<file path="src/rtl/arm_pkg.sv">
// Shared ARM condition-code constants and flag layout used by the status
// register unit and the ID-stage condition checker.
package arm_pkg;

  localparam logic [3:0] COND_AL = 4'b1110;
  localparam logic [3:0] COND_NV = 4'b1111;

  localparam int unsigned FLAG_N = 3;
  localparam int unsigned FLAG_Z = 2;
  localparam int unsigned FLAG_C = 1;
  localparam int unsigned FLAG_V = 0;

  localparam int unsigned FLAGS_W   = 4;
  localparam int unsigned WIN_CNT_W = 3;

  typedef struct packed {
    logic n;
    logic z;
    logic c;
    logic v;
  } flags_t;

  function automatic logic cond_uses_flags(input logic [3:0] cond);
    return (cond != COND_AL) && (cond != COND_NV);
  endfunction

endpackage

</file>
<file path="src/rtl/flag_pending_pipe.sv">
// Tracks in-flight flag setters between ID issue and the EXE flag write, and
// the post-flush window during which an untracked flag write is tolerated.
module flag_pending_pipe #(
  parameter int unsigned PIPE_DEPTH = 2
) (
  input  logic                  clk_i,
  input  logic                  rst_i,
  input  logic                  issue_i,
  input  logic                  freeze_i,
  input  logic                  flush_i,
  output logic [PIPE_DEPTH-1:0] pending_o,
  output logic                  mask_o
);
  import arm_pkg::*;

  logic [PIPE_DEPTH-1:0] p_q, p_d;
  logic [WIN_CNT_W-1:0]  win_q, win_d;

  // The window counts real cycles, freeze included; a flush is only honoured
  // when the pipeline is not frozen.
  always_comb begin
    p_d   = p_q;
    win_d = win_q;
    if (win_q != '0) begin
      win_d = win_q - WIN_CNT_W'(1);
    end
    if (!freeze_i) begin
      if (flush_i) begin
        p_d   = '0;
        win_d = WIN_CNT_W'(PIPE_DEPTH);
      end else begin
        p_d = PIPE_DEPTH'({p_q, issue_i});
      end
    end
  end

  always_ff @(posedge clk_i) begin
    if (rst_i) begin
      p_q   <= '0;
      win_q <= '0;
    end else begin
      p_q   <= p_d;
      win_q <= win_d;
    end
  end

  assign pending_o = p_q;
  assign mask_o    = (win_q != '0);

endmodule

</file>
<file path="src/rtl/status_register_unit.sv">
// Architectural NZCV register with zero-latency EXE bypass, RAW stall for
// conditional instructions in ID, and sticky detection of untracked writes.
module status_register_unit #(
  parameter int unsigned PIPE_DEPTH = 2
) (
  input  logic       clk,
  input  logic       rst,
  input  logic       id_valid,
  input  logic       id_s,
  input  logic [3:0] id_cond,
  input  logic       exe_wr,
  input  logic [3:0] exe_flags,
  input  logic       freeze,
  input  logic       flush,
  output logic       flag_n,
  output logic       flag_z,
  output logic       flag_c,
  output logic       flag_v,
  output logic       stall,
  output logic       err
);
  import arm_pkg::*;

  // Only the younger pending stages stall; the oldest one is covered by the bypass.
  localparam logic [PIPE_DEPTH-1:0] STALL_MASK =
    PIPE_DEPTH'((1 << (PIPE_DEPTH - 1)) - 1);

  flags_t                f_q, f_d;
  logic                  err_q, err_d;
  logic [PIPE_DEPTH-1:0] pending;
  logic                  mask;
  logic                  issue;
  logic [FLAGS_W-1:0]    flags_c;

  flag_pending_pipe #(
    .PIPE_DEPTH(PIPE_DEPTH)
  ) u_pending (
    .clk_i    (clk),
    .rst_i    (rst),
    .issue_i  (issue),
    .freeze_i (freeze),
    .flush_i  (flush),
    .pending_o(pending),
    .mask_o   (mask)
  );

  assign stall = id_valid & cond_uses_flags(id_cond) & (|(pending & STALL_MASK));
  assign issue = id_valid & id_s & ~stall & ~freeze & ~flush;

  assign flags_c = exe_wr ? exe_flags : FLAGS_W'(f_q);
  assign flag_n  = flags_c[FLAG_N];
  assign flag_z  = flags_c[FLAG_Z];
  assign flag_c  = flags_c[FLAG_C];
  assign flag_v  = flags_c[FLAG_V];

  // F commits on every exe_wr, even under freeze or flush; err is held while frozen.
  always_comb begin
    f_d   = f_q;
    err_d = err_q;
    if (exe_wr) begin
      f_d = flags_t'(exe_flags);
    end
    if (!freeze) begin
      err_d = err_q | (exe_wr & ~pending[PIPE_DEPTH-1] & ~mask);
    end
  end

  always_ff @(posedge clk) begin
    if (rst) begin
      f_q   <= '0;
      err_q <= 1'b0;
    end else begin
      f_q   <= f_d;
      err_q <= err_d;
    end
  end

  assign err = err_q;

endmodule

</file>
<file path="config.mk">
export PLATFORM = ihp-sg13g2
export DESIGN_NAME = status_register_unit
export DESIGN_NICKNAME = d
export VERILOG_FILES = /design/src/rtl/arm_pkg.sv /design/src/rtl/flag_pending_pipe.sv /design/src/rtl/status_register_unit.sv
export SDC_FILE = /design/constraint.sdc
export NUM_CORES = 1
export LEC_CHECK = 0
export BUFFER_PORTS_ARGS = -buffer_cell sg13g2_buf_2
export CORE_AREA = 18 18 81 84
export DETAILED_ROUTE_END_ITERATION = 16
export DIE_AREA = 0 0 99 102
export GPL_ROUTABILITY_DRIVEN = 0
export HOLD_SLACK_MARGIN = 0.02
export PLACE_DENSITY = 0.48
export SLEW_MARGIN = 20
export SYNTH_ARGS = -nofsm -noshare
export SYNTH_HDL_FRONTEND = slang
export SYNTH_HIERARCHICAL = 1
export SYNTH_SLANG_ARGS = --single-unit
</file>
<file path="constraint.sdc">
create_clock -name clk -period 1 [get_ports clk]
set_input_delay 0.1 -clock clk [delete_from_list [all_inputs] [get_ports clk]]
set_output_delay 0.1 -clock clk [all_outputs]
set_load 0.05 [all_outputs]
</file>
==> run summary, run 1 <==
post-CTS setup buffers - 0
leak pwr - 0.183 µW
clk_skew - 0.00106 ns
clk buf depth - 2
post-detail-place hpwl - 1340 µm
post-CTS sizing - 0
maximum fanout along the worst path - 3
cell area after layout - 1140 µm²
Die Area - 10100 µm²
min cycle time layout - 0.778 ns
Yosys top cell area share - 55.8%
initial antenna violation count - 0
final wirelength - 1580 µm
R2R Setup Slk - 0.22 ns
I/O Buffers - 19
Setup crit end kind - flop
clock sink total - 10
final slew viol count - 0
worst reg2reg path depth - 5
Die H - 102 µm
Power per Cell Area - 698 nW/µm²
Ys Warns - 4
Layout fillers - 280
DRT Pass-1 Iters - 4
starting density of the core - 21.9%
unrepaired setup endpoints after global routing - no
setup_tns - 0 ns
Layout area overhead - 30.2%
Multi-input gate area - 357 µm²
IO Pins - 21
min-delay src - rst
Reg clk slew, reported paths - 0.06 ns
Worst Hold Depth - 2
status - completed
DR iter-0 viols - 22
fin nets - 94
grt ovf - 0
WP data arrival - 0.82 ns
share of cells above drive strength 1 - 37.7%
Synth Area per Inst - 19.1 µm²
Tap Cells - 0
Mapped Area - 878 µm²
dominant cell type by area after synthesis - dfrbpq_1
max-fanout violation count - 0
ANT cells - 0
Post-Place Cell Area - 1120 µm²
endpoints failing hold - 0
WL/cell - 20.5 µm
Worst R2R End - u_pending/pending_o[0]
CTS root buffer - buf_2
required time of the critical path - 1.04 ns
top cells by area, synth - dfrbpq_1, mux2_1, nor2b_1
CTS buffer count - 3
core area - 4010 µm²
worst vdd ir - 0.00199 V
RR Startpoint - u_pending/pending_o[0]
total global-route track usage - 2.28%
die width - 99 µm
Synth Flop Type - dfrbpq_1
insertion delay to the later sink of the worst-skew pair - 0.16 ns
register area share after synthesis - 55.8%
Slew @ Worst Pin - 0.132 ns
DRC Markers - 0
fmax - 1.28 GHz
hold_buf cts - 0
Worst Setup Path Type - flop to flop
largest net degree at the start of global routing - 8
Slew HR - 94.7%
Max-cap violations - 0
Routed Antenna Nets - 0
CTS tree - done
Hold EP - u_pending/win_q[1]
Reg area - 490 µm²
startpoint types - flop
final setup violation count - 0
first-pass GRT wire length - 2370 µm
fin crit share - 77.8%
Synth cell types - 17
number of synthesized register bits - 10
CTS H-Tree Depth - 1
row cnt - 17
number of global-route vias before repair - 418
hold crit path type - input pin to flop
gate count of the mapped netlist - 46
drt via density - 5.01
Vias - 386
metal layers:
metal | track usage [%] | wire, µm | vias up
Metal5 | 0 | 0 | -
Metal4 | 0 | 6 | 0
Metal3 | 5.05 | 962 | 4
Metal2 | 3.90 | 608 | 168
Metal1 | - | - | 214
sequential cells by signal, indices dropped and copies added (netlist names):
name and count:
f_q 4, err 1, u_pending/pending_o 2, u_pending/win_q 3
how the worst max path moves through the flow:
stage                                start                endpoint  slack, ns  depth (start not counted)
finish              u_pending/pending_o[0]  u_pending/pending_o[0]       0.22                          5
global route        u_pending/pending_o[0]  u_pending/pending_o[0]       0.16                          5
CTS                 u_pending/pending_o[0]                   stall       0.21                          2
detailed placement              id_cond[3]  u_pending/pending_o[0]       0.19                          7
global placement                id_cond[3]  u_pending/pending_o[0]       0.18                          7
floorplan                       id_cond[3]  u_pending/pending_o[0]       0.21                          6
cell usage in the layout, fill, tap and decap left out:
cell type	instances
buf_2	22
dfrbpq_1	10
tiehi	10
nor2b_1	7
nor2_1	5
mux2_1	4
inv_1	3
nand2b_1	2
nor4_2	2
a22oi_1	2
a21oi_2	2
nand3_1	1
and3_2	1
a21oi_1	1
buf_1	1
nor2b_2	1
nor2_2	1
nor4_1	1
nand2_1	1
critical path, cell delays in order (launching register included):
cell      delay, ns
dfrbpq_1       0.20
and3_2         0.11
nor4_2         0.11
nor2b_1        0.13
a22oi_1        0.07
nor2_1         0.05
Yosys cell counts, types with 2 or more instances:
cell type / number
a21oi_2: 2
mux2_1: 4
a22oi_1: 2
dfrbpq_1: 10
nor2b_1: 7
inv_1: 3
tiehi: 2
nand2b_1: 2
nor2_1: 5
nor4_2: 2
where the power goes:
| part | internal (µW) | switching [µW] |
|---|---|---|
| combinational | 42.5 | 56.8 |
| sequential | 555 | 4.39 |
| clock | 59.7 | 79.5 |
| total | 657 | 141 |
metrics by stage:
| step | cells | total power (µW) | setup slack (ns) | hold WS (ns) | util (%) |
|---|---|---|---|---|---|
| after floorplan | 54 | 626 | 0.211 | 0.150 | - |
| after global placement | 74 | 667 | 0.184 | 0.266 | 27.8 |
| after detailed placement | 74 | 668 | 0.187 | 0.262 | 27.8 |
| after CTS | 77 | 807 | 0.208 | 0.0866 | 28.5 |
| after global routing | 77 | 831 | 0.163 | 0.0815 | 28.5 |
| final | 77 | 797 | 0.222 | 0.0923 | 28.5 |
layout make-up:
class | count | share of cell area, %
multi-input combinational | 31 | 31.3
clock buffer | 3 | 2.38
tie | 10 | 6.35
inverter | 3 | 1.43
sequential | 10 | 42.9
timing repair buffer | 20 | 15.7
logic make-up (layout without fill, tap and decap cells):
group | Yosys count | in the layout | synth area share [%]
compound gates | 5 | 5 | 6.81
flops | 10 | 10 | 55.8
mux | 4 | 4 | 8.27
buf+inv | 3 | 26 | 1.86
simple gates | 22 | 22 | 25.6
other cells | 2 | 10 | 1.65
Power figures use the tool's default switching activity.
==> inputs of run 2 (changes only) <==
Clock period 1 ns to 0.8 ns, I/O delays scaled along.
==> run summary, run 2 (synthesized netlist as in run 1, its figures left out) <==
status - completed (unchanged)
most frequent cells in the layout - buf_2, tiehi, dfrbpq_1 (was buf_2, dfrbpq_1, tiehi)
post-detail-place hpwl - 1350 µm (was 1340 µm)
switching pwr - 177 µW (was 141 µW)
CTS root buffer - buf_2 (unchanged)
clock sink total - 10 (unchanged)
clk_skew - 0.00177 ns (was 0.00106 ns)
startpoint types - flop (unchanged)
Sw Ratio - 17.7% (was 17.6%)
core area - 4010 µm² (unchanged)
combinational power share - 12.5% (was 12.4%)
min cycle time layout - 0.728 ns
total global-route track usage - 2.24% (was 2.28%)
final setup violation count - 0 (unchanged)
Multi-input gate area - 357 µm² (unchanged)
Layout fillers - 281 (was 280)
drt via density - 4.82 (was 5.01)
fmax - 1.37 GHz
die width - 99 µm (unchanged)
first-pass GRT wire length - 2380 µm (was 2370 µm)
max-fanout violation count - 0 (unchanged)
Setup crit end kind - output pin (was flop)
Vias - 381 (was 386)
CTS tree - done (unchanged)
post-layout util - 28.9% (was 28.5%)
DR iter-0 viols - 13 (was 22)
initial antenna violation count - 0 (unchanged)
Die Area - 10100 µm² (unchanged)
ANT cells - 0 (unchanged)
final slew viol count - 0 (unchanged)
Worst Setup Path Type - flop to output pin (was flop to flop)
R2R Setup Slk - 0.08 ns (was 0.22 ns)
row cnt - 17 (unchanged)
hold crit path type - input pin to flop (unchanged)
WP data arrival - 0.65 ns (was 0.82 ns)
WL/cell - 20.0 µm (was 20.5 µm)
Worst R2R End - u_pending/pending_o[0] (unchanged)
Seq pwr share - 69.9% (was 70.1%)
hold_buf cts - 0 (unchanged)
max reg flops - 4 (unchanged)
endpoints failing hold - 0 (unchanged)
Power per Cell Area - 862 nW/µm² (was 698 nW/µm²)
number of global-route vias before repair - 423 (was 418)
Reg clk slew, reported paths - 0.06 ns (about the same)
Routed Antenna Nets - 0 (unchanged)
min-delay src - rst (unchanged)
Placement Setup Slack - -0.00621 ns (was 0.187 ns)
largest net degree at the start of global routing - 7 (was 8)
worst reg2reg path depth - 5 (unchanged)
RR Startpoint - u_pending/pending_o[0] (unchanged)
CTS buffer count - 3 (unchanged)
Worst Hold Depth - 2 (unchanged)
DRT Pass-1 Iters - 2 (was 4)
I/O Buffers - 19 (unchanged)
maximum fanout along the worst path - 2 (was 3)
DRC Markers - 0 (unchanged)
clk buf depth - 2 (unchanged)
Slew @ Worst Pin - 0.129 ns (was 0.132 ns)
leading cell type in the layout, fill and taps excluded - buf_2 (unchanged)
Clock power frac - 17.6% (was 17.5%)
fin nets - 96 (was 94)
fin crit share - 91.0%
Layout area overhead - 32.0% (was 30.2%)
Biggest register - f_q (unchanged)
Slew HR - 94.9% (was 94.7%)
setup ws final - 0.0719 ns (was 0.222 ns)
Max-cap violations - 0 (unchanged)
worst vdd ir - 0.00454 V (was 0.00199 V)
leak pwr - 0.181 µW (was 0.183 µW)
final wirelength - 1580 µm (about the same)
Reg area - 492 µm² (was 490 µm²)
Die H - 102 µm (unchanged)
required time of the critical path - 0.72 ns (was 1.04 ns)
insertion delay to the later sink of the worst-skew pair - 0.16 ns (about the same)
Hold EP - u_pending/win_q[1] (unchanged)
cell-internal power - 822 µW (was 657 µW)
CTS H-Tree Depth - 1 (unchanged)
share of cells above drive strength 1 - 38.0% (was 37.7%)
starting density of the core - 21.9% (unchanged)
IO Pins - 21 (unchanged)
unrepaired setup endpoints after global routing - no (unchanged)
grt ovf - 0 (unchanged)
Tap Cells - 0 (unchanged)
[run 2: changes by cell type in the layout (fill, tap and decap cells not counted), sizes merged]
cell,change
buf,+2
[run 2: how the worst max path moves through the flow]
stage | start | slack [ns] | depth (start not counted) | end
CTS | u_pending/pending_o[0] | 0.02 | 5 | u_pending/pending_o[0]
finish | u_pending/pending_o[0] | 0.07 | 2 | stall
detailed placement | id_cond[3] | -0.006 | 7 | u_pending/pending_o[0]
global placement | id_cond[3] | -0.003 | 7 | u_pending/pending_o[0]
floorplan | u_pending/pending_o[0] | 0.02 | 5 | u_pending/pending_o[0]
global route | u_pending/win_q[1] | 0.02 | 5 | err
[run 2: cell type report]
class | instances | share of cell area (%)
multi-input cells | 31 | 30.8
clock buffers | 3 | 2.35
flip-flops and latches | 10 | 42.4
repair buffers | 22 | 16.7
tie cells | 10 | 6.26
inverters | 3 | 1.41
[run 2: metal layers]
layer   GRT usage [%]  wire, µm
Metal5              0         0
Metal4              0         5
Metal3           4.98       941
Metal2           3.81       631
[run 2: through the flow]
step	total power (µW)	hold WS, ns	setup TNS (ns)	cells	cell area (µm²)
global placement	834	0.245	-0.00346	75	1120
floorplan	782	0.130	0	54	936
global route	1040	0.0669	0	79	1160
finish	999	0.0723	0	79	1160
detailed placement	836	0.244	-0.00621	75	1120
CTS	1010	0.0688	0	78	1150
[run 2: critical path: stages, from the launching register on]
cell      delay [ns]
dfrbpq_2        0.20
and3_2          0.14
buf_2           0.15
[run 2: power groups by stage]
stage / Clock, µW / Combinational, µW / Sequential (µW)
2_1_floorplan: 0 / 68.9 / 714
3_3_place_gp: 0 / 125 / 709
3_5_place_dp: 0 / 126 / 710
4_1_cts: 185 / 126 / 698
5_1_grt: 202 / 136 / 699
6_report: 175 / 125 / 699
[run 2: what timing repair did]
action                     in CTS  in global routing
setup buffers                   0                  1
gates resized for setup         0                  1
setup endpoints to repair       0                  1
